This design was run with a modified .lib file in place of the original IHP SG13G2 PDK's. Gate delays, capacitances and power were changed (see the excerpt below), so these are not the results of the original IHP SG13G2. The PDK's .lef, .gds and wire RC files are unchanged.

--- config.mk ---
export PLATFORM = ihp-sg13g2
export DESIGN_NAME = jc_phase_decoder_flat
export DESIGN_NICKNAME = d
export VERILOG_FILES = /design/src/rtl/jc_phase_decoder_if.sv /design/src/rtl/jc_phase_decoder.sv /design/src/flat_wrapper.sv
export SDC_FILE = /design/constraint.sdc
export NUM_CORES = 1
export LEC_CHECK = 0
export BUFFER_PORTS_ARGS = -buffer_cell sg13g2_buf_2
export CAP_MARGIN = 40
export CORE_MARGIN = 25
export CORE_UTILIZATION = 35
export CTS_BUF_LIST = sg13g2_buf_8
export CTS_CLUSTER_DIAMETER = 40
export DETAILED_ROUTE_END_ITERATION = 8
export GPL_ROUTABILITY_DRIVEN = 0
export LIB_FILES = /design/modified/sg13g2_stdcell_typ_1p20V_25C.lib
export PLACE_DENSITY_LB_ADDON = 0.2
export SYNTH_ARGS = -nofsm -noshare
export SYNTH_HDL_FRONTEND = slang
export SYNTH_SLANG_ARGS = --single-unit
--- constraint.sdc ---
create_clock -name i_clk -period 1.4 [get_ports i_clk]
set_input_delay 0.14 -clock i_clk [delete_from_list [all_inputs] [get_ports i_clk]]
set_output_delay 0.14 -clock i_clk [all_outputs]
set_load 0.005 [all_outputs]
--- src/rtl/jc_phase_decoder_if.sv ---
// jc_phase_decoder_if: bundle between a 3-bit-style Johnson counter consumer and the
// phase decoder. The master modport belongs to whoever feeds the code and clears the
// sticky error; the slave modport is the decoder itself.
interface jc_phase_decoder_if #(
  parameter int unsigned N     = 3,
  parameter int unsigned REV_W = 8
);
  localparam int unsigned PW = $clog2(2 * N);

  logic [N-1:0]     i_Q;
  logic             i_err_clr;
  logic [PW-1:0]    o_phase;
  logic [2*N-1:0]   o_onehot;
  logic             o_valid;
  logic             o_step;
  logic             o_wrap;
  logic             o_dir;
  logic [REV_W-1:0] o_rev_cnt;
  logic             o_err;
  logic             o_err_sticky;

  modport master (
    output i_Q,
    output i_err_clr,
    input  o_phase,
    input  o_onehot,
    input  o_valid,
    input  o_step,
    input  o_wrap,
    input  o_dir,
    input  o_rev_cnt,
    input  o_err,
    input  o_err_sticky
  );

  modport slave (
    input  i_Q,
    input  i_err_clr,
    output o_phase,
    output o_onehot,
    output o_valid,
    output o_step,
    output o_wrap,
    output o_dir,
    output o_rev_cnt,
    output o_err,
    output o_err_sticky
  );
endinterface

--- src/rtl/jc_phase_decoder.sv ---
// jc_phase_decoder: validates an N-bit Johnson code against the legal 2N-state ring,
// decodes it to a phase index / one-hot vector, emits step and wrap pulses, counts
// revolutions and flags illegal codes or skipped states.
// Optional feature: define JC_DEC_REVERSE_EN to accept reverse stepping (o_dir, reverse
// wrap decrements o_rev_cnt). Without it a reverse step is treated as a skip.
module jc_phase_decoder #(
  parameter int unsigned N     = 3,
  parameter int unsigned REV_W = 8
) (
  input  logic              i_clk,
  input  logic              i_rst,
  jc_phase_decoder_if.slave io_bus
);
  localparam int unsigned   NumPh  = 2 * N;
  localparam int unsigned   PW     = $clog2(NumPh);
  localparam logic [PW-1:0] LastPh = PW'(NumPh - 1);
  localparam logic [N-1:0]  Ones   = '1;

  typedef enum logic [1:0] {StIdle, StAcq, StLock} state_e;

  // Legal code for phase k, MSB first: k<=N fills ones from the top, k>N drains them.
  function automatic logic [N-1:0] code_of(input int unsigned k);
    return (k <= N) ? ~(Ones >> k) : (Ones >> (k - N));
  endfunction

  // Registered state and outputs
  logic [N-1:0]     r_q;
  logic [N-1:0]     r_qp;
  state_e           r_state;
  logic [PW-1:0]    r_phase;
  logic [NumPh-1:0] r_onehot;
  logic             r_valid;
  logic             r_step;
  logic             r_wrap;
  logic             r_err;
  logic             r_err_sticky;
  logic [REV_W-1:0] r_rev_cnt;
`ifdef JC_DEC_REVERSE_EN
  logic             r_dir;
`endif

  // Decode / classification wires
  logic             w_q_legal;
  logic             w_p_legal;
  logic [PW-1:0]    w_q_phase;
  logic [PW-1:0]    w_p_phase;
  logic [PW-1:0]    w_next_ph;
  logic             w_hold;
  logic             w_fwd;
  logic             w_fwd_wrap;
  logic             w_adv;
  logic             w_wrap;
`ifdef JC_DEC_REVERSE_EN
  logic [PW-1:0]    w_prev_ph;
  logic             w_rev;
  logic             w_rev_wrap;
`endif

  // Look up the current and previous sampled codes in the legal ring
  always_comb begin
    w_q_legal = 1'b0;
    w_p_legal = 1'b0;
    w_q_phase = '0;
    w_p_phase = '0;
    for (int unsigned k = 0; k < NumPh; k++) begin
      if (r_q == code_of(k)) begin
        w_q_legal = 1'b1;
        w_q_phase = PW'(k);
      end
      if (r_qp == code_of(k)) begin
        w_p_legal = 1'b1;
        w_p_phase = PW'(k);
      end
    end
  end

  // Classify the q_p -> q_r transition as hold / forward / (reverse) / error
  always_comb begin
    w_next_ph  = (w_p_phase == LastPh) ? '0 : w_p_phase + PW'(1);
    w_hold     = w_q_legal && (r_q == r_qp);
    w_fwd      = w_q_legal && w_p_legal && !w_hold && (w_q_phase == w_next_ph);
    w_fwd_wrap = w_fwd && (w_p_phase == LastPh);
`ifdef JC_DEC_REVERSE_EN
    w_prev_ph  = (w_p_phase == '0) ? LastPh : w_p_phase - PW'(1);
    w_rev      = w_q_legal && w_p_legal && !w_hold && (w_q_phase == w_prev_ph);
    w_rev_wrap = w_rev && (w_p_phase == '0);
    w_adv      = w_fwd || w_rev;
    w_wrap     = w_fwd_wrap || w_rev_wrap;
`else
    w_adv      = w_fwd;
    w_wrap     = w_fwd_wrap;
`endif
  end

  // Input pipeline, lock FSM and all registered outputs
  always_ff @(posedge i_clk) begin
    if (i_rst) begin
      r_q          <= '0;
      r_qp         <= '0;
      r_state      <= StIdle;
      r_phase      <= '0;
      r_onehot     <= '0;
      r_valid      <= 1'b0;
      r_step       <= 1'b0;
      r_wrap       <= 1'b0;
      r_err        <= 1'b0;
      r_err_sticky <= 1'b0;
      r_rev_cnt    <= '0;
`ifdef JC_DEC_REVERSE_EN
      r_dir        <= 1'b0;
`endif
    end else begin
      r_q    <= io_bus.i_Q;
      r_qp   <= r_q;
      r_step <= 1'b0;
      r_wrap <= 1'b0;
      r_err  <= 1'b0;
      if (w_q_legal) begin
        r_phase <= w_q_phase;
      end
      // A new error later in this block overrides the clear
      if (io_bus.i_err_clr) begin
        r_err_sticky <= 1'b0;
      end

      unique case (r_state)
        StIdle: begin
          r_valid  <= 1'b0;
          r_onehot <= '0;
          if (w_q_legal) begin
            r_state <= StAcq;
          end
        end
        StAcq, StLock: begin
          if (w_hold) begin
            // Nothing moves; o_valid / o_onehot keep their values
          end else if (w_adv) begin
            r_state  <= StLock;
            r_valid  <= 1'b1;
            r_onehot <= NumPh'(1) << w_q_phase;
            // The locking step itself is not reported as a step, but a wrap still counts
            r_step   <= (r_state == StLock);
            r_wrap   <= w_wrap;
`ifdef JC_DEC_REVERSE_EN
            r_dir    <= w_rev;
            if (w_fwd_wrap) begin
              r_rev_cnt <= r_rev_cnt + REV_W'(1);
            end else if (w_rev_wrap) begin
              r_rev_cnt <= r_rev_cnt - REV_W'(1);
            end
`else
            if (w_fwd_wrap) begin
              r_rev_cnt <= r_rev_cnt + REV_W'(1);
            end
`endif
          end else begin
            r_state      <= StIdle;
            r_valid      <= 1'b0;
            r_onehot     <= '0;
            r_err        <= 1'b1;
            r_err_sticky <= 1'b1;
          end
        end
        default: begin
          r_state  <= StIdle;
          r_valid  <= 1'b0;
          r_onehot <= '0;
        end
      endcase
    end
  end

  assign io_bus.o_phase      = r_phase;
  assign io_bus.o_onehot     = r_onehot;
  assign io_bus.o_valid      = r_valid;
  assign io_bus.o_step       = r_step;
  assign io_bus.o_wrap       = r_wrap;
  assign io_bus.o_rev_cnt    = r_rev_cnt;
  assign io_bus.o_err        = r_err;
  assign io_bus.o_err_sticky = r_err_sticky;
`ifdef JC_DEC_REVERSE_EN
  assign io_bus.o_dir        = r_dir;
`else
  assign io_bus.o_dir        = 1'b0;
`endif

endmodule
--- src/flat_wrapper.sv ---
// flat-port wrapper written by rule: the top's interface ports become plain ports
module jc_phase_decoder_flat 
#(
  parameter int unsigned N     = 3,
  parameter int unsigned REV_W = 8
)
  (i_clk, i_rst, io_bus_i_Q, io_bus_i_err_clr, io_bus_o_phase, io_bus_o_onehot, io_bus_o_valid, io_bus_o_step, io_bus_o_wrap, io_bus_o_dir, io_bus_o_rev_cnt, io_bus_o_err, io_bus_o_err_sticky);
  jc_phase_decoder_if #(.N(N), .REV_W(REV_W)) io_bus_i ();
  input  logic i_clk;
  input  logic i_rst;
  input wire logic [$bits(io_bus_i.i_Q)-1:0] io_bus_i_Q;
  input wire logic [$bits(io_bus_i.i_err_clr)-1:0] io_bus_i_err_clr;
  output wire logic [$bits(io_bus_i.o_phase)-1:0] io_bus_o_phase;
  output wire logic [$bits(io_bus_i.o_onehot)-1:0] io_bus_o_onehot;
  output wire logic [$bits(io_bus_i.o_valid)-1:0] io_bus_o_valid;
  output wire logic [$bits(io_bus_i.o_step)-1:0] io_bus_o_step;
  output wire logic [$bits(io_bus_i.o_wrap)-1:0] io_bus_o_wrap;
  output wire logic [$bits(io_bus_i.o_dir)-1:0] io_bus_o_dir;
  output wire logic [$bits(io_bus_i.o_rev_cnt)-1:0] io_bus_o_rev_cnt;
  output wire logic [$bits(io_bus_i.o_err)-1:0] io_bus_o_err;
  output wire logic [$bits(io_bus_i.o_err_sticky)-1:0] io_bus_o_err_sticky;
  assign io_bus_i.i_Q = io_bus_i_Q;
  assign io_bus_i.i_err_clr = io_bus_i_err_clr;
  assign io_bus_o_phase = io_bus_i.o_phase;
  assign io_bus_o_onehot = io_bus_i.o_onehot;
  assign io_bus_o_valid = io_bus_i.o_valid;
  assign io_bus_o_step = io_bus_i.o_step;
  assign io_bus_o_wrap = io_bus_i.o_wrap;
  assign io_bus_o_dir = io_bus_i.o_dir;
  assign io_bus_o_rev_cnt = io_bus_i.o_rev_cnt;
  assign io_bus_o_err = io_bus_i.o_err;
  assign io_bus_o_err_sticky = io_bus_i.o_err_sticky;
  jc_phase_decoder #(.N(N), .REV_W(REV_W)) u_core (.i_clk(i_clk), .i_rst(i_rst), .io_bus(io_bus_i));
endmodule
--- ihp-sg13g2_excerpts/config.mk ---
# From ihp-sg13g2/config.mk (excerpt)
# The design's config.mk overrides what is set with ?=.
export DONT_USE_CELLS += \
sg13g2_lgcp_1 \
sg13g2_sighold \
sg13g2_slgcp_1 \
sg13g2_dfrbp_2
export CORE_MARGIN ?= 17.5
export PLACE_DENSITY ?= 0.65
export MIN_ROUTING_LAYER    ?= Metal2
export MAX_ROUTING_LAYER    ?= Metal5
--- ihp-sg13g2_excerpts/tech.lef ---
# From ihp-sg13g2/lef/sg13g2_tech.lef (excerpt)
LAYER Metal2
  TYPE ROUTING ;
  DIRECTION VERTICAL ;
  PITCH 0.48 ;
  WIDTH 0.20 ;
END Metal2
LAYER Metal3
  TYPE ROUTING ;
  DIRECTION HORIZONTAL ;
  PITCH 0.42 ;
  WIDTH 0.20 ;
END Metal3
LAYER Metal4
  TYPE ROUTING ;
  DIRECTION VERTICAL ;
  PITCH 0.48 ;
  WIDTH 0.20 ;
END Metal4
LAYER Metal5
  TYPE ROUTING ;
  DIRECTION HORIZONTAL ;
  PITCH 0.42 ;
  WIDTH 0.20 ;
END Metal5
# From ihp-sg13g2/lef/sg13g2_stdcell.lef (excerpt)
SITE CoreSite
  CLASS CORE ;
  SIZE 0.48 BY 3.78 ;
END CoreSite
--- ihp-sg13g2_excerpts/setRC.tcl ---
# From ihp-sg13g2/setRC.tcl (excerpt)
# Resistance in kohm and capacitance in pF, per um of wire. Final timing uses extracted values instead.
set_layer_rc -layer Metal2 -resistance 2.53519E-03 -capacitance 1.69121E-04
set_layer_rc -layer Metal3 -resistance 1.54329E-03 -capacitance 1.82832E-04
set_layer_rc -layer Metal4 -resistance 6.31424E-04 -capacitance 1.66454E-04
set_layer_rc -layer Metal5 -resistance 6.84051E-04 -capacitance 8.57431E-05
set_wire_rc -signal -resistance 2.07259E-03 -capacitance 1.73072E-04
set_wire_rc -clock -resistance 2.48603E-03 -capacitance 1.44812E-04
--- ihp-sg13g2_excerpts/modified/cells.lib ---
/* Modified .lib (not the original IHP SG13G2 values) */
/* Excerpt of the modified library that the flow read. Cells: for some kinds of gate, the type with
   the most total area after synthesis of the first run. Some cells of the worst setup path after
   synthesis of the first run are included. Some of that path's arcs have their delay table, with
   only the index points near the path's slews and loads. Where several tables fit an arc's edges,
   the slowest sets its delay; tables that set no delay on this path are left out. The other tables
   are samples, cut to their first index points. Everything else is left out. */
/* /design/modified/sg13g2_stdcell_typ_1p20V_25C.lib (modified) */
library (sg13g2_stdcell_typ_1p20V_25C) {
  delay_model : table_lookup;
  capacitive_load_unit (1,pf);
  leakage_power_unit : "1pW";
  time_unit : "1ns";
  voltage_unit : "1V";
  input_threshold_pct_fall : 50;
  input_threshold_pct_rise : 50;
  nom_voltage : 1.2;
  output_threshold_pct_fall : 50;
  output_threshold_pct_rise : 50;
  slew_lower_threshold_pct_fall : 20;
  slew_lower_threshold_pct_rise : 20;
  slew_upper_threshold_pct_fall : 80;
  slew_upper_threshold_pct_rise : 80;
  power_lut_template (POWER_7x7ds1) {
    variable_1 : input_transition_time;
    variable_2 : total_output_net_capacitance;
  }
  lu_table_template (TIMING_DELAY_7x7ds1) {
    variable_1 : input_net_transition;
    variable_2 : total_output_net_capacitance;
  }
  power_lut_template (passive_POWER_7x1ds1) {
    variable_1 : input_transition_time;
  }
  cell (sg13g2_a21oi_1) {
    area : 9.072;
    cell_leakage_power : 282.758;
    pin (Y) {
      direction : "output";
      function : "!((A1*A2)+B1)";
      timing () {
        related_pin : "A1";
        timing_sense : negative_unate;
        timing_type : combinational;
        cell_rise (TIMING_DELAY_7x7ds1) {
          index_1 ("0.0186, 0.0966");
          index_2 ("0.001, 0.0234");
          values ( \
            "0.0548849, 0.209083", \
            "0.0849979, 0.24706" \
          );
        }
      }
    }
    pin (A1) {
      direction : "input";
      capacitance : 0.00250155;
      rise_capacitance : 0.00247831;
      fall_capacitance : 0.00252479;
    }
    pin (A2) {
      direction : "input";
      capacitance : 0.00253108;
      rise_capacitance : 0.00256953;
      fall_capacitance : 0.00249262;
    }
    pin (B1) {
      direction : "input";
      capacitance : 0.00238898;
      rise_capacitance : 0.0024475;
      fall_capacitance : 0.00233047;
    }
  }
  cell (sg13g2_and2_1) {
    area : 9.072;
    cell_leakage_power : 243.57;
    pin (X) {
      direction : "output";
      function : "(A*B)";
      timing () {
        related_pin : "A";
        timing_sense : positive_unate;
        timing_type : combinational;
        cell_rise (TIMING_DELAY_7x7ds1) {
          index_1 ("0.0186, 0.0966, 0.174");
          index_2 ("0.001, 0.0234");
          values ( \
            "0.053038, 0.108066", \
            "0.0787898, 0.134596", \
            "0.0956888, 0.152156" \
          );
        }
      }
    }
    pin (A) {
      direction : "input";
      capacitance : 0.00216118;
      rise_capacitance : 0.00216271;
      fall_capacitance : 0.00215963;
    }
    pin (B) {
      direction : "input";
      capacitance : 0.0021557;
      rise_capacitance : 0.00220107;
      fall_capacitance : 0.00211033;
    }
  }
  cell (sg13g2_buf_1) {
    area : 7.2576;
    cell_leakage_power : 156.65;
    pin (X) {
      direction : "output";
      function : "A";
    }
    pin (A) {
      direction : "input";
      capacitance : 0.00239919;
      rise_capacitance : 0.00243029;
      fall_capacitance : 0.00236809;
    }
  }
  cell (sg13g2_buf_8) {
    area : 23.5872;
    pin (X) {
      direction : "output";
      function : "A";
      timing () {
        related_pin : "A";
        timing_sense : positive_unate;
        timing_type : combinational;
        cell_fall (TIMING_DELAY_7x7ds1) {
          index_1 ("0.0186, 0.0966");
          index_2 ("0.001, 0.1872, 0.312");
          values ( \
            "0.0687145, 0.140157, 0.179089", \
            "0.109216, 0.181977, 0.220975" \
          );
        }
      }
    }
    pin (A) {
      direction : "input";
      capacitance : 0.00907973;
      rise_capacitance : 0.00923138;
      fall_capacitance : 0.00892808;
    }
  }
  cell (sg13g2_dfrbpq_1) {
    area : 48.9888;
    cell_leakage_power : 1000.61;
    pin (Q) {
      direction : "output";
      function : "IQ";
      timing () {
        related_pin : "CLK";
        timing_sense : non_unate;
        timing_type : rising_edge;
        cell_fall (TIMING_DELAY_7x7ds1) {
          index_1 ("0.0186, 0.0966, 0.174");
          index_2 ("0.001, 0.0234");
          values ( \
            "0.191313, 0.259306", \
            "0.237949, 0.306098", \
            "0.269299, 0.337413" \
          );
        }
      }
    }
    pin (CLK) {
      direction : "input";
      capacitance : 0.00335131;
      rise_capacitance : 0.00359291;
      fall_capacitance : 0.00306944;
      internal_power () {
        rise_power (passive_POWER_7x1ds1) {
          index_1 ("0.0186, 0.0966");
          values ( \
            "0.0113782, 0.0109803" \
          );
        }
      }
    }
    pin (D) {
      direction : "input";
      capacitance : 0.00171774;
      rise_capacitance : 0.00170553;
      fall_capacitance : 0.00172996;
    }
    pin (RESET_B) {
      direction : "input";
      capacitance : 0.00615486;
      rise_capacitance : 0.00616687;
      fall_capacitance : 0.00614484;
    }
    ff (IQ,IQN) {
      clear : "RESET_B'";
      clocked_on : "CLK";
      next_state : "D";
    }
  }
  cell (sg13g2_inv_1) {
    area : 5.4432;
    cell_leakage_power : 78.754;
    pin (Y) {
      direction : "output";
      function : "!(A)";
      timing () {
        related_pin : "A";
        timing_sense : negative_unate;
        timing_type : combinational;
        cell_rise (TIMING_DELAY_7x7ds1) {
          index_1 ("0.0186, 0.0966");
          index_2 ("0.001, 0.0234");
          values ( \
            "0.024472, 0.101027", \
            "0.0474017, 0.151581" \
          );
        }
      }
    }
    pin (A) {
      direction : "input";
      capacitance : 0.00309685;
      rise_capacitance : 0.00315274;
      fall_capacitance : 0.00304097;
    }
  }
  cell (sg13g2_nand2_1) {
    area : 7.2576;
    cell_leakage_power : 93.4324;
    pin (Y) {
      direction : "output";
      function : "!(A*B)";
    }
    pin (A) {
      direction : "input";
      capacitance : 0.0024819;
      rise_capacitance : 0.00251777;
      fall_capacitance : 0.00244603;
    }
    pin (B) {
      direction : "input";
      capacitance : 0.00256118;
      rise_capacitance : 0.00266259;
      fall_capacitance : 0.00245977;
    }
  }
  cell (sg13g2_nand3_1) {
    area : 9.072;
    pin (Y) {
      direction : "output";
      function : "!(A*B*C)";
      timing () {
        related_pin : "B";
        timing_sense : negative_unate;
        timing_type : combinational;
        cell_fall (TIMING_DELAY_7x7ds1) {
          index_1 ("0.0966, 0.174, 0.3294, 0.6408");
          index_2 ("0.001, 0.0234, 0.039");
          values ( \
            "0.103091, 0.289985, 0.411496", \
            "0.125368, 0.330994, 0.454627", \
            "0.155405, 0.401085, 0.534317", \
            "0.197025, 0.514396, 0.668987" \
          );
        }
      }
    }
    pin (A) {
      direction : "input";
      capacitance : 0.0024766;
      rise_capacitance : 0.00250754;
      fall_capacitance : 0.00244567;
    }
    pin (B) {
      direction : "input";
      capacitance : 0.00258816;
      rise_capacitance : 0.00267882;
      fall_capacitance : 0.0024975;
    }
    pin (C) {
      direction : "input";
      capacitance : 0.00256209;
      rise_capacitance : 0.00266621;
      fall_capacitance : 0.00245796;
    }
  }
  cell (sg13g2_nor2_1) {
    area : 7.2576;
    cell_leakage_power : 106.142;
    pin (Y) {
      direction : "output";
      function : "!(A+B)";
      timing () {
        related_pin : "B";
        timing_sense : negative_unate;
        timing_type : combinational;
        cell_rise (TIMING_DELAY_7x7ds1) {
          index_1 ("0.0186, 0.0966");
          index_2 ("0.001, 0.0234");
          values ( \
            "0.0379248, 0.179636", \
            "0.0624006, 0.217411" \
          );
        }
      }
      internal_power () {
        related_pin : "B";
        rise_power (POWER_7x7ds1) {
          index_1 ("0.0186, 0.0966");
          index_2 ("0.001, 0.0234, 0.039");
          values ( \
            "0.00300584, 0.00356805, 0.00357143", \
            "0.00289359, 0.00322721, 0.00327501" \
          );
        }
      }
    }
    pin (A) {
      direction : "input";
      capacitance : 0.00322312;
      rise_capacitance : 0.00319291;
      fall_capacitance : 0.00325333;
    }
    pin (B) {
      direction : "input";
      capacitance : 0.0030942;
      rise_capacitance : 0.00317234;
      fall_capacitance : 0.00301606;
    }
  }
  cell (sg13g2_o21ai_1) {
    area : 9.072;
    cell_leakage_power : 264.678;
    pin (Y) {
      direction : "output";
      function : "!((A1+A2)*B1)";
      timing () {
        related_pin : "A1";
        timing_sense : negative_unate;
        timing_type : combinational;
        cell_rise (TIMING_DELAY_7x7ds1) {
          index_1 ("0.0186, 0.0966, 0.174");
          index_2 ("0.001, 0.0234, 0.039");
          values ( \
            "0.0594889, 0.199028, 0.294576", \
            "0.08486, 0.227868, 0.323668", \
            "0.101357, 0.252551, 0.348701" \
          );
        }
      }
    }
    pin (A1) {
      direction : "input";
      capacitance : 0.00380985;
      rise_capacitance : 0.00391452;
      fall_capacitance : 0.00370518;
    }
    pin (A2) {
      direction : "input";
      capacitance : 0.00377488;
      rise_capacitance : 0.00398612;
      fall_capacitance : 0.00356364;
    }
    pin (B1) {
      direction : "input";
      capacitance : 0.00362688;
      rise_capacitance : 0.00372857;
      fall_capacitance : 0.00352519;
    }
  }
  cell (sg13g2_or2_1) {
    area : 9.072;
    cell_leakage_power : 148.215;
    pin (X) {
      direction : "output";
      function : "(A+B)";
    }
    pin (A) {
      direction : "input";
      capacitance : 0.00259219;
      rise_capacitance : 0.00258227;
      fall_capacitance : 0.0026021;
    }
    pin (B) {
      direction : "input";
      capacitance : 0.00241198;
      rise_capacitance : 0.00246641;
      fall_capacitance : 0.00235753;
    }
  }
  cell (sg13g2_or4_1) {
    area : 14.5152;
    pin (X) {
      direction : "output";
      function : "(A+B+C+D)";
      timing () {
        related_pin : "B";
        timing_sense : positive_unate;
        timing_type : combinational;
        cell_fall (TIMING_DELAY_7x7ds1) {
          index_1 ("0.0186, 0.0966");
          index_2 ("0.001, 0.0234, 0.039");
          values ( \
            "0.177698, 0.262893, 0.303305", \
            "0.203694, 0.289042, 0.329632" \
          );
        }
      }
    }
    pin (A) {
      direction : "input";
      capacitance : 0.00271724;
      rise_capacitance : 0.00273107;
      fall_capacitance : 0.00270341;
    }
    pin (B) {
      direction : "input";
      capacitance : 0.00262201;
      rise_capacitance : 0.00265886;
      fall_capacitance : 0.00258516;
    }
    pin (C) {
      direction : "input";
      capacitance : 0.00258761;
      rise_capacitance : 0.00264114;
      fall_capacitance : 0.00253409;
    }
    pin (D) {
      direction : "input";
      capacitance : 0.0025014;
      rise_capacitance : 0.0026109;
      fall_capacitance : 0.00239191;
    }
  }
  cell (sg13g2_tiehi) {
    area : 7.2576;
    cell_leakage_power : 122.519;
    pin (L_HI) {
      direction : "output";
      function : "1";
    }
  }
  cell (sg13g2_xor2_1) {
    area : 14.5152;
    cell_leakage_power : 290.163;
    pin (X) {
      direction : "output";
      function : "(A^B)";
      timing () {
        related_pin : "B";
        timing_sense : positive_unate;
        timing_type : combinational;
        when : "!A";
        cell_fall (TIMING_DELAY_7x7ds1) {
          index_1 ("0.0966, 0.174");
          index_2 ("0.001, 0.0234");
          values ( \
            "0.0987166, 0.15359", \
            "0.117421, 0.173675" \
          );
        }
      }
      internal_power () {
        related_pin : "B";
        rise_power (POWER_7x7ds1) {
          index_1 ("0.0186, 0.0966");
          index_2 ("0.001, 0.0234");
          values ( \
            "0.0062341, 0.00586677", \
            "0.00562273, 0.00557403" \
          );
        }
      }
    }
    pin (A) {
      direction : "input";
      capacitance : 0.0053431;
      rise_capacitance : 0.00540669;
      fall_capacitance : 0.0052795;
    }
    pin (B) {
      direction : "input";
      capacitance : 0.00477612;
      rise_capacitance : 0.0048516;
      fall_capacitance : 0.00470064;
    }
  }
}
The following results are with the modified .lib, not the original.
Word level (Yosys, flattened, before mapping)
Index checks and enable logic that the tools add are counted.
{"block": "op_classes", "bitwise_logic": 3, "addsub": 2, "n_shift": 1, "muxes": 34, "n_reduce_logical": 15, "n_eq_ne": 17}
{"cell": "3-bit equality test (second input constant)", "n": 7}
{"cell": "1-bit two-way mux", "n": 20}
{"cell": "3-bit two-way mux", "n": 5}
{"cell": "2-bit two-way mux", "n": 7}
{"cell": "8-bit by 1-bit adder with 8-bit output (second input constant)", "n": 1}
{"cell": "3-bit by 1-bit equality test with 1-bit output (second input constant)", "n": 2}
{"cell": "3-bit by 2-bit equality test with 1-bit output (second input constant)", "n": 2}
{"cell": "3-bit equality test", "n": 2}
{"cell": "3-bit zero test", "n": 2}
{"cell": "6-bit two-way mux", "n": 1}
{"cell": "1-bit by 3-bit << shifter with 6-bit output (first input constant)", "n": 1}
{"cell": "1-bit logical AND", "n": 5}
{"cell": "2-bit one-hot mux with 2 select lines", "n": 1}
{"cell": "4-bit AND reduction", "n": 1}
{"cell": "2-bit OR reduction", "n": 2}
{"cell": "4-bit OR reduction", "n": 1}
{"cell": "3-bit by 1-bit adder with 3-bit output (second input constant)", "n": 1}
{"cell": "1-bit NOT", "n": 3}
{"cell": "3-bit OR reduction", "n": 1}
{"cell": "2-bit by 1-bit equality test with 1-bit output (second input constant)", "n": 1}
{"cell": "2-bit equality test (second input constant)", "n": 1}
{"cell": "2-bit zero test", "n": 1}
{"cell": "2-bit by 1-bit != test with 1-bit output (second input constant)", "n": 1}
{"cell": "2-bit != test (second input constant)", "n": 1}
{"cell": "other kinds (2)", "n": 2}
{"block": "totals", "ff_bits": 30}

Longest topological paths before layout
Gate-level depths: netlist of the first run.
{"block": "logic_depth", "ltp_word": 14, "ltp_mapped": 7, "ltp_nobuf": 5}

Worst setup path before layout of the first run
OpenSTA, ideal clock, no wires.
{"block": "synth_path", "kind": "reg-to-reg", "startpoint": "register u_core.r_q[1]", "endpoint": "register u_core.r_rev_cnt[5], in the netlist u_core.io_bus.o_rev_cnt[5]", "stages_incl_launch_ff": 7, "arrival_ns": 1.099, "slack_ns": 0.147, "setup_ns": 0.154, "path_cell_list": "dfrbpq_1 buf_8 or4_1 nor4_2 nand3_1 xor2_1 nor2_1"}
{"block": "synth_via", "elab_chain_len": 13}
{"element": "start, declared", "line": "jc_phase_decoder.sv:27", "source": "logic [N-1:0] r_q;"}
{"element": "start signal, assigned", "line": "jc_phase_decoder.sv:113", "source": "r_q <= io_bus.i_Q;"}
{"element": "3-bit zero test", "line": "jc_phase_decoder.sv:66", "source": "if (r_q == code_of(k)) begin"}
{"element": "1-bit two-way mux (6 in series)", "line": "jc_phase_decoder.sv:66"}
{"element": "1-bit logical AND", "line": "jc_phase_decoder.sv:80", "source": "w_hold = w_q_legal && (r_q == r_qp);"}
{"element": "1-bit zero test", "line": "jc_phase_decoder.sv:81", "source": "w_fwd = w_q_legal && w_p_legal && !w_hold && (w_q_phase == w_next_ph);"}
{"element": "1-bit logical AND (2 in series)", "line": "jc_phase_decoder.sv:81"}
{"element": "1-bit logical AND", "line": "jc_phase_decoder.sv:82", "source": "w_fwd_wrap = w_fwd && (w_p_phase == LastPh);"}
{"element": "4-bit AND reduction (no source line) (*)"}
{"element": "end signal, assigned", "line": "jc_phase_decoder.sv:153", "source": "r_rev_cnt <= r_rev_cnt + REV_W'(1);"}
{"element": "end, declared", "line": "jc_phase_decoder.sv:37", "source": "logic [REV_W-1:0] r_rev_cnt;"}
Every way passes the cells marked *; elsewhere a longest branch is shown, timed or not.
A chain may end at the register's enable or synchronous reset.

Worst setup path after layout of the first run
{"block": "layout_path", "startpoint": "register u_core.r_qp[2]", "endpoint": "register u_core.r_onehot[2], in the netlist u_core.io_bus.o_onehot[2]"}
{"block": "layout_via", "elab_chain_len": 11}
{"element": "start, declared", "line": "jc_phase_decoder.sv:28", "source": "logic [N-1:0] r_qp;"}
{"element": "start signal, assigned", "line": "jc_phase_decoder.sv:114", "source": "r_qp <= r_q;"}
{"element": "3-bit equality test or 3-bit zero test (tied branches)", "line": "jc_phase_decoder.sv:70", "source": "if (r_qp == code_of(k)) begin"}
{"element": "1-bit two-way mux", "line": "jc_phase_decoder.sv:70"}
{"element": "2-bit two-way mux or 1-bit two-way mux (tied branches) (2 in series)", "line": "jc_phase_decoder.sv:70"}
{"element": "3-bit two-way mux or 1-bit two-way mux (tied branches) (2 in series)", "line": "jc_phase_decoder.sv:70"}
{"element": "3-bit by 1-bit adder with 3-bit output (tied with other cells)", "line": "jc_phase_decoder.sv:79", "source": "w_next_ph = (w_p_phase == LastPh) ? '0 : w_p_phase + PW'(1);"}
{"element": "3-bit two-way mux or 1-bit logical AND (tied branches)", "line": "jc_phase_decoder.sv:79, jc_phase_decoder.sv:81"}
{"element": "3-bit equality test or 1-bit logical AND (tied branches)", "line": "jc_phase_decoder.sv:81"}
{"element": "1-bit logical AND", "line": "jc_phase_decoder.sv:81"}
{"element": "6-bit two-way mux", "line": "jc_phase_decoder.sv:137", "source": "end else if (w_adv) begin"}
{"element": "end signal, assigned", "line": "jc_phase_decoder.sv:140", "source": "r_onehot <= NumPh'(1) << w_q_phase;"}
{"element": "end, declared", "line": "jc_phase_decoder.sv:31", "source": "logic [NumPh-1:0] r_onehot;"}
Parallel ways exist; a longest one is shown, timed or not.

Use of the excerpt's cells after synthesis of the first run
{"cell_type": "dfrbpq_1", "n": 30, "total_area_um2": 1469.7}
{"cell_type": "nor2_1", "n": 20, "total_area_um2": 145.2}
{"cell_type": "xor2_1", "n": 9, "total_area_um2": 130.6}
{"cell_type": "a21oi_1", "n": 13, "total_area_um2": 117.9}
{"cell_type": "nand2_1", "n": 12, "total_area_um2": 87.1}
{"cell_type": "o21ai_1", "n": 9, "total_area_um2": 81.6}
{"cell_type": "buf_1", "n": 7, "total_area_um2": 50.8}
{"cell_type": "or2_1", "n": 4, "total_area_um2": 36.3}
{"cell_type": "and2_1", "n": 3, "total_area_um2": 27.2}
{"cell_type": "inv_1", "n": 5, "total_area_um2": 27.2}
{"cell_type": "buf_8", "n": 1, "total_area_um2": 23.6}
{"cell_type": "nand3_1", "n": 2, "total_area_um2": 18.1}
{"cell_type": "or4_1", "n": 1, "total_area_um2": 14.5}
{"cell_type": "tiehi", "n": 1, "total_area_um2": 7.3}
{"cell_type": "other types (18)", "n": 41, "total_area_um2": 469.9}
{"cell_type": "total", "n": 158, "total_area_um2": 2707.1}

Slew, load and delay along the worst setup path after synthesis of the first run
OpenSTA, ideal clock, no wires.
{"block": "synth_path_start", "kind": "reg-to-reg", "launch_clk_at_ns": 0.0000}
{"cell_type": "dfrbpq_1", "pins": "CLK -> Q", "edges": "rise -> fall", "input_slew_ns": 0.0000, "output_load_pF": 0.0132, "cell_delay_ns": 0.2172}
{"cell_type": "buf_8", "pins": "A -> X", "edges": "fall -> fall", "input_slew_ns": 0.0613, "output_load_pF": 0.0313, "cell_delay_ns": 0.1026}
{"cell_type": "or4_1", "pins": "B -> X", "edges": "fall -> fall", "input_slew_ns": 0.0312, "output_load_pF": 0.0120, "cell_delay_ns": 0.2237}
{"cell_type": "nor4_2", "pins": "C -> Y", "edges": "fall -> rise", "input_slew_ns": 0.0695, "output_load_pF": 0.0178, "cell_delay_ns": 0.2230}
{"cell_type": "nand3_1", "pins": "B -> Y", "edges": "rise -> fall", "input_slew_ns": 0.2262, "output_load_pF": 0.0047, "cell_delay_ns": 0.1716}
{"cell_type": "xor2_1", "pins": "B -> X", "edges": "fall -> fall", "input_slew_ns": 0.1155, "output_load_pF": 0.0030, "cell_delay_ns": 0.1083}
{"cell_type": "nor2_1", "pins": "B -> Y", "edges": "fall -> rise", "input_slew_ns": 0.0492, "output_load_pF": 0.0017, "cell_delay_ns": 0.0522}
{"block": "synth_capture", "arrival_ns": 1.0986, "t_required_ns": 1.2460, "slack_ns": 0.1474}

The following results are with the modified .lib, not the original.
==> results of run 1 <==
worst min-delay path by stage:
stage	end	slack [ns]	cells after the start
2_1_floorplan	u_core.r_q[0]	0.24	1
3_3_place_gp	u_core.r_q[1]	0.32	2
3_5_place_dp	u_core.r_q[2]	0.32	2
4_1_cts	u_core.r_q[2]	0.11	2
5_1_grt	u_core.r_q[2]	0.10	2
6_report	u_core.r_q[0]	0.12	2
cells in the mapped netlist (all sizes together) (2+ instances only):
cell	count	area, sq um
nor2b	9	81.6
inv	5	27.2
nand3	2	18.1
nand2b	5	50.8
dfrbpq	30	1470
nor3	4	36.3
xnor2	5	72.6
buf	9	83.5
nor4	6	76.2
nand2	12	87.1
and2	3	27.2
xor2	9	131
or2	4	36.3
a21oi	14	132
and4	2	30.8
nand3b	2	25.4
o21ai	9	81.6
nor2	20	145
area by class of cell:
cell class	count	share of cell area
clock buffer	9	0.0612
clock inverter	2	0.00314
inverter	5	0.00785
multi-input combinational	112	0.327
sequential	30	0.424
tie	31	0.0649
timing repair buffer	46	0.112
logic make-up (layout without fill, tap and decap cells):
| group | count (synthesis) | in the layout | share of synthesized area |
|---|---|---|---|
| flip-flops | 30 | 30 | 0.543 |
| AO/OA/AOI/OAI | 25 | 25 | 0.0891 |
| other | 2 | 31 | 0.00536 |
| buffers and inverters | 14 | 62 | 0.0409 |
| AND/OR/NAND/NOR | 73 | 73 | 0.247 |
| XOR/XNOR | 14 | 14 | 0.0751 |
power by group through the flow:
stage,clock network (mW),logic (mW),registers [mW]
floorplan,0,0.0823,1.24
global placement,0,0.116,1.24
detailed placement,0,0.115,1.24
CTS,0.660,0.116,1.23
global route,0.702,0.134,1.23
finish,0.639,0.118,1.23
through the flow:
step                      instance area [sq um]  worst slack (ns)
final                                      3470             0.123
after global routing                       3470            0.0121
after CTS                                  3430            0.0488
after detailed placement                   3210            0.0657
after global placement                     3210            0.0907
after floorplan                            2920             0.147
metal layers:
layer   GRT usage  vias to the layer above  wire length, um
Metal1          -                      676                -
Metal2     0.0822                      509             2480
Metal3     0.0612                        8             2080
Metal4          0                        2               42
Metal5          0                        -               16
sequential cells by signal (all words and copies together) (netlist names):
name / count
u_core.io_bus.o_rev_cnt: 8
u_core.io_bus.o_onehot: 6
u_core.io_bus.o_phase: 3
u_core.r_q: 3
u_core.r_qp: 3
u_core.r_state: 2
u_core.io_bus.o_err: 1
u_core.io_bus.o_err_sticky: 1
u_core.io_bus.o_step: 1
u_core.io_bus.o_valid: 1
u_core.io_bus.o_wrap: 1
timing repair:
item | 4_1_cts | 5_1_grt
setup endpoints to repair | 0 | 9
resized for setup | 0 | 4
hold endpoints to repair | 0 | 0
hold buffers | 0 | 0
setup buffers | 0 | 1
worst max-delay path, cell delays in order (launching register included):
cell	delay [ns]
dfrbpq_1	0.27
nand2b_2	0.23
or3_2	0.20
a21oi_2	0.12
buf_1	0.15
o21ai_1	0.07
a21oi_1	0.08
==> flow_summary.json, run 1 <==
{
  "outcome": "completed",
  "grt_max_degree": 9,
  "critPathMaxFanout": 6,
  "whs_ns": 0.120,
  "fmax_mhz": 783,
  "initial_core_util": 0.373,
  "fillCellCount": 450,
  "antenna_left": 0,
  "power_frac_comb": 0.059,
  "r2r_cells": 6,
  "synth_seq_area_share": 0.543,
  "fin_crit_ns": 1.28,
  "max_cap_violations": 0,
  "rsz0062_at_grt": "no",
  "r2r-end": "u_core.io_bus.o_onehot[2]",
  "syn_area_sq_um": 2710,
  "grtUsageTotal": 0.0353,
  "num_antenna_cells": 0,
  "cts.clk_slew.worst_paths_ns": 0.03,
  "place_hpwl_mm": 3.67,
  "dieWidth_um": 138,
  "htree_levels": 3,
  "tap_cells": 0,
  "ff2ff_setup_slack_ns": 0.12,
  "dieArea_sq_um": 19000,
  "arrival_ns": 1.31,
  "drt_iter0_drc": 32,
  "seq_area_sq_um": 1470,
  "p_leak_nw": 511,
  "p_clk_frac": 0.321,
  "core.rowCount": 22,
  "power_switching_mw": 0.348,
  "io_buffer_count": 27,
  "drv_fanout": 0,
  "power_frac_seq": 0.620,
  "pin_count": 29,
  "synth-main-ff-cell": "dfrbpq_1",
  "startpoint": "u_core.r_qp[2]",
  "power_density_nw_per_um2": 574,
  "drcViolationCount": 0,
  "layout_common_cells": "buf_2 (30), dfrbpq_1 (30), tiehi (30)",
  "required_ns": 1.43,
  "cts-root-buf": "buf_8",
  "cts_made_buffers": 9,
  "die_h_um": 138,
  "wire_per_inst_um": 19.6,
  "first_global_vias": 1171,
  "fin_nets": 241,
  "power.share.switching": 0.175,
  "drt_pass1_iterations": 4,
  "ys_warn_count": 1,
  "fin_setup_tns_ns": 0,
  "setup_viol": 0,
  "finalHoldViolCount": 0,
  "drive_gt1_frac": 0.200,
  "power.total_mw": 1.99,
  "core_sq_um": 7260,
  "ctsLongestPathBuffers": 2,
  "slew_headroom": 0.923,
  "crit_path_end": "u_core.io_bus.o_onehot[2]",
  "syn_inst": 158,
  "critPathKind": "reg2reg",
  "worst_pin_slew_ns": 0.193,
  "grt-ovfl-total": 0,
  "yosysUniqueCellTypes": 32,
  "rr_startpoint": "u_core.r_qp[2]",
  "synth.avg_cell_area_sq_um": 17.1,
  "cts_tree": "built",
  "hold_class": "in2reg",
  "grt_pass1_wl_mm": 7.23,
  "intPower_mw": 1.64,
  "clk_latency_ns": 0.19,
  "vias_per_cell": 5.09,
  "critPathCaptureType": "flop",
  "antenna_found_initial": 0,
  "fin_worst_skew_ns": 0.00222,
  "multi_input_area_sq_um": 1140,
  "fin_util": 0.478,
  "synth-seq-cells": 30,
  "area_growth_pct": 28.2,
  "dpl.cell_count": 223,
  "fin_cells": 235,
  "min_period_over_period": 0.912,
  "irDropWorstVdd_mv": 6.50,
  "cts_sinks": 30,
  "hold_start": "io_bus_i_Q[0]",
  "drv_slew": 0,
  "startpoint_type": "flop",
  "vias": 1195,
  "wirelength_mm": 4.61
}
(Power assumes the default switching activity.)
==> run 2: changes to the inputs <==
CTS_BUF_LIST = sg13g2_buf_8 sg13g2_buf_16   (was sg13g2_buf_8)
SKIP_LAST_GASP = 1   (was unset)
clock period = 1.5 ns   (was 1.4 ns; I/O delays follow)
The following results are with the modified .lib, not the original.
==> run 2 against run 1 <==
Against the previous run: clock power decreased by 7.2%; hold slack improved by 0.0090 ns; wire length increased by 0.82%; largest power group unchanged; largest cell class unchanged; non-clock buffer count decreased by 4; clock-buffer cell count unchanged; critical path depth unchanged; utilization decreased by 0.72 points; register-to-register slack about the same.
==> flow_summary.json, run 2 (synthesized netlist as in run 1, its figures left out) <==
{
  "vias_per_cell": 5.20,
  "cts_tree": "built",
  "fmax_mhz": 727,
  "fin_nets": 237,
  "dieArea_sq_um": 19000,
  "max_cap_violations": 0,
  "fin_worst_skew_ns": 0.00318,
  "p_leak_nw": 511,
  "slew_headroom": 0.880,
  "worst_pin_slew_ns": 0.302,
  "die_h_um": 138,
  "core_sq_um": 7260,
  "core.rowCount": 22,
  "layout_common_cells": "tiehi (30), dfrbpq_1 (29), buf_2 (27)",
  "drcViolationCount": 0,
  "startpoint_type": "flop",
  "tap_cells": 0,
  "arrival_ns": 1.40,
  "critPathKind": "reg2reg",
  "cts_sinks": 30,
  "wire_per_inst_um": 20.1,
  "io_buffer_count": 27,
  "clk_latency_ns": 0.19,
  "fin_util": 0.470,
  "drv_fanout": 0,
  "rsz0062_at_grt": "yes",
  "grt_pass1_wl_mm": 7.27,
  "outcome": "completed",
  "final_common_cell": "tiehi",
  "vias": 1202,
  "drv_slew": 0,
  "ctsLongestPathBuffers": 2,
  "first_global_vias": 1227,
  "power_density_nw_per_um2": 542,
  "cts-root-buf": "buf_8",
  "required_ns": 1.53,
  "path_delay_family": "simple AND/OR/NAND/NOR gates",
  "critPathMaxFanout": 8,
  "initial_core_util": 0.373,
  "dpl.cell_count": 220,
  "fin_cells": 231,
  "antenna_found_initial": 0,
  "antenna_left": 0,
  "min_period_over_period": 0.917,
  "hold_buffers": 0,
  "dieWidth_um": 138,
  "grtUsageTotal": 0.0354,
  "largest_reg_flops": 8,
  "area_growth_pct": 26.2,
  "grt_max_degree": 9,
  "whs_ns": 0.129,
  "ctsResizeCount": 0,
  "grt-ovfl-total": 0,
  "worst_path_max_delay_cell": "dfrbpq_1",
  "irDropWorstVdd_mv": 3.49,
  "power.total_mw": 1.85,
  "fin_crit_ns": 1.38,
  "worstPathCellList": "nand2b_1, nor4_1, nand3b_1, buf_1, nand2_1, a21oi_1",
  "pin_count": 29,
  "cpPeakStageDelay_ns": 0.32,
  "cts_setup_buffers": 0,
  "drive_gt1_frac": 0.186,
  "wirelength_mm": 4.65,
  "fillCellCount": 459,
  "fin_setup_tns_ns": 0,
  "setup_viol": 0,
  "cts.clk_slew.worst_paths_ns": 0.03,
  "cts_made_buffers": 9,
  "place_hpwl_mm": 3.62,
  "hold_class": "in2reg",
  "path_buf_inv": 1,
  "finalHoldViolCount": 0,
  "htree_levels": 3,
  "drt_iter0_drc": 25,
  "critPathCaptureType": "flop",
  "drt_pass1_iterations": 4,
  "num_antenna_cells": 0
}
run 2: changes by cell type in the layout (fill, tap and decap cells not counted), sizes merged:
cell  before  now
buf       55   51
run 2: layer usage:
layer	up-vias	global-route usage	wire (um)
Metal3	17	0.0548	2090
Metal1	664	-	-
Metal2	521	0.0908	2520
Metal5	-	0	0
Metal4	0	0	39
run 2: path summary, 6_finish.rpt:
check	from	to	slack, ns	cells after the start
max	u_core.r_q[2]	u_core.io_bus.o_valid	0.12	6
min	io_bus_i_Q[1]	u_core.r_q[1]	0.13	2
max reg2reg	u_core.r_q[2]	u_core.io_bus.o_valid	0.12	6
min reg2reg	u_core.io_bus.o_onehot[5]	u_core.io_bus.o_onehot[5]	0.37	2
run 2: metrics by stage:
step,cell area (sq um),worst slack [ns]
6_report,3420,0.124
5_1_grt,3420,-0.00211
4_1_cts,3410,0.0845
3_5_place_dp,3190,0.109
3_3_place_gp,3190,0.111
2_1_floorplan,2920,0.247
run 2: power by group:
| part | total [mW] | switching, mW | internal, mW |
|---|---|---|---|
| registers | 1.15 | 0.0116 | 1.14 |
| clock network | 0.593 | 0.246 | 0.346 |
| logic | 0.105 | 0.0624 | 0.0424 |
| total | 1.85 | 0.320 | 1.53 |
run 2: worst register-to-register path: stages (launching register included):
cell and delay, ns:
dfrbpq_1 0.32, nand2b_1 0.18, nor4_1 0.17, nand3b_1 0.16, buf_1 0.19, nand2_1 0.10, a21oi_1 0.09
run 2: area by class of cell:
class                      instances  area, sq um  share of cell area
inverter                           5         27.2             0.00797
multi-input combinational        112         1120               0.327
clock buffer                       9          212              0.0621
tie                               31          225              0.0659
timing repair buffer              42          354               0.104
sequential                        30         1470               0.431
clock inverter                     2         10.9             0.00319
==> run 3: changes to the inputs <==
ABC_AREA = 1   (was unset)
CTS_CLUSTER_DIAMETER = 200   (was 40)
The following results are with the modified .lib, not the original.
==> run 3 against run 2 <==
Against the previous run: sequential cell count unchanged; clock-buffer cell count unchanged; register-to-register slack worse by 0.07 ns; cell area up 5.8%; die area up 1.4%; utilization up 0.066 points; synthesized cell count up 15%; cell count up 16%; sequential share of layout area down 2.2 points; wire length up 8.5%; fmax down 4.5%; critical path type unchanged; critical endpoint is now u_core.io_bus.o_rev_cnt[6].
==> flow_summary.json, run 3 <==
{
  "outcome": "completed",
  "yosysMostFrequentCell": "nor2_1",
  "cts_made_buffers": 9,
  "grtUsageTotal": 0.0379,
  "yosys-top-cells-area": "dfrbpq_1 (53%), nor2_1 (10%), nand2_1 (6.0%)",
  "num_antenna_cells": 0,
  "grt_pass1_wl_mm": 7.91,
  "fillCellCount": 482,
  "fin_cells": 267,
  "fin_worst_skew_ns": 0.00235,
  "area_growth_pct": 30.6,
  "ys_warn_count": 1,
  "seq_area_sq_um": 1480,
  "cts.clk_slew.worst_paths_ns": 0.03,
  "first_global_vias": 1312,
  "startpoint": "u_core.r_q[0]",
  "dieWidth_um": 139,
  "pin_count": 29,
  "synth_top_area_frac": 0.531,
  "path_delay_family": "simple AND/OR/NAND/NOR gates",
  "synth_area_leader_cell": "dfrbpq_1",
  "largest_reg_flops": 8,
  "drv_fanout": 0,
  "htree_levels": 3,
  "p_leak_nw": 542,
  "irDropWorstVdd_mv": 2.52,
  "layout_common_cells": "nor2_1 (36), tiehi (30), buf_2 (28)",
  "tap_cells": 0,
  "path_buf_inv": 3,
  "startpoint_type": "flop",
  "wire_per_inst_um": 18.9,
  "initial_core_util": 0.361,
  "cts_sinks": 30,
  "fmax_mhz": 694,
  "critPathKind": "reg2reg",
  "min_period_over_period": 0.961,
  "power_switching_mw": 0.348,
  "vias": 1326,
  "die_h_um": 139,
  "worst_pin_slew_ns": 0.163,
  "setup_viol": 0,
  "rr_startpoint": "u_core.r_q[0]",
  "drt_pass1_iterations": 4,
  "required_ns": 1.54,
  "synth_seq_area_share": 0.531,
  "synth_common_cells": "nor2_1 (38), dfrbpq_1 (30), nand2_1 (23)",
  "antenna_found_initial": 0,
  "ctsLongestPathBuffers": 2,
  "fin_setup_tns_ns": 0,
  "dpl.cell_count": 246,
  "cts-root-buf": "buf_8",
  "slew_headroom": 0.935,
  "power_frac_seq": 0.610,
  "hold_buffers": 0,
  "max_cap_violations": 0,
  "critPathCaptureType": "flop",
  "arrival_ns": 1.49,
  "hold_class": "in2reg",
  "p_clk_frac": 0.316,
  "fin_crit_ns": 1.44,
  "critPathMaxFanout": 5,
  "wirelength_mm": 5.05,
  "worst_path_max_delay_cell": "dfrbpq_2",
  "power.share.switching": 0.183,
  "grt-ovfl-total": 0,
  "core.rowCount": 23,
  "synth-seq-cells": 30,
  "power_density_nw_per_um2": 525,
  "drive_gt1_frac": 0.210,
  "rsz0062_at_grt": "yes",
  "final_common_cell": "nor2_1",
  "place_hpwl_mm": 3.93,
  "syn_inst": 182,
  "fin_nets": 273,
  "vias_per_cell": 4.97,
  "dieArea_sq_um": 19300,
  "worstPathCellList": "inv_4, nor2_2, nor3_2, buf_1, nor2_2, nand2_2, nor2b_2, nand3_1, buf_2, o21ai_1, nor2_1",
  "drt_iter0_drc": 33,
  "synth-main-ff-cell": "dfrbpq_1",
  "intPower_mw": 1.55,
  "yosysUniqueCellTypes": 24,
  "syn_area_sq_um": 2770,
  "hold_start": "io_bus_i_Q[1]",
  "cts_tree": "built",
  "synth.avg_cell_area_sq_um": 15.2,
  "finalHoldViolCount": 0,
  "clk_latency_ns": 0.19,
  "antenna_left": 0,
  "drcViolationCount": 0,
  "grt_max_degree": 9,
  "io_buffer_count": 27,
  "cpPeakStageDelay_ns": 0.25,
  "multi_input_area_sq_um": 1140,
  "power_frac_comb": 0.075,
  "drv_slew": 0,
  "crit_top_cell": "nor2_2",
  "core_sq_um": 7680
}
[run 3: metal layers]
| metal | routed length (um) | up-vias | global-route usage |
|---|---|---|---|
| Metal5 | 0 | - | 0 |
| Metal4 | 73 | 0 | 0 |
| Metal1 | - | 735 | - |
| Metal3 | 2410 | 17 | 0.0664 |
| Metal2 | 2560 | 574 | 0.0871 |
[run 3: path summary, 6_finish.rpt]
path	endpoint	slack, ns	cells after the start
worst min register to register	u_core.io_bus.o_onehot[0]	0.36	2
worst max register to register	u_core.io_bus.o_rev_cnt[6]	0.06	11
worst max-delay path	u_core.io_bus.o_rev_cnt[6]	0.06	11
worst min-delay path	u_core.r_q[1]	0.11	2
[run 3: logic make-up after synthesis]
logic type             Yosys count  share of synthesized area
flip-flops                      30                      0.531
AND/OR/NAND/NOR                 96                      0.299
AO/OA/AOI/OAI                   19                     0.0629
other                            2                    0.00524
XOR/XNOR                         8                     0.0419
buffers and inverters           27                     0.0596
[run 3: cell type report]
class / count / share of cell area
Inverter: 23 / 0.0366
Clock inverter: 2 / 0.00301
Sequential cell: 30 / 0.408
Tie cell: 31 / 0.0622
Multi-Input combinational cell: 123 / 0.314
Clock buffer: 9 / 0.0587
Timing Repair Buffer: 49 / 0.117
[run 3: repair_timing]
item                                    CTS  global route
resized for setup                         2            11
pin swaps                                 2             8
setup buffers                             3             7
hold endpoints to repair                  0             0
endpoints found under the setup margin    8            18
[run 3: through the flow]
stage                     setup slack (ns)  instance area [sq um]  hold slack (ns)  power [mW]  utilization
after CTS                           0.0355                   3520            0.102        1.90        0.459
after global routing               -0.0765                   3620           0.0866        1.97        0.471
final                               0.0588                   3620            0.111        1.90        0.471
after global placement            -0.00497                   3270            0.308        1.29        0.427
after detailed placement           -0.0285                   3270            0.309        1.29        0.427
after floorplan                     0.0853                   2980            0.239        1.25            -
[run 3: power by group through the flow]
stage | Sequential (mW) | Clock [mW] | Combinational [mW]
2_1_floorplan | 1.16 | 0 | 0.0871
3_3_place_gp | 1.17 | 0 | 0.126
3_5_place_dp | 1.17 | 0 | 0.125
4_1_cts | 1.16 | 0.619 | 0.128
5_1_grt | 1.16 | 0.657 | 0.158
6_report | 1.16 | 0.600 | 0.141
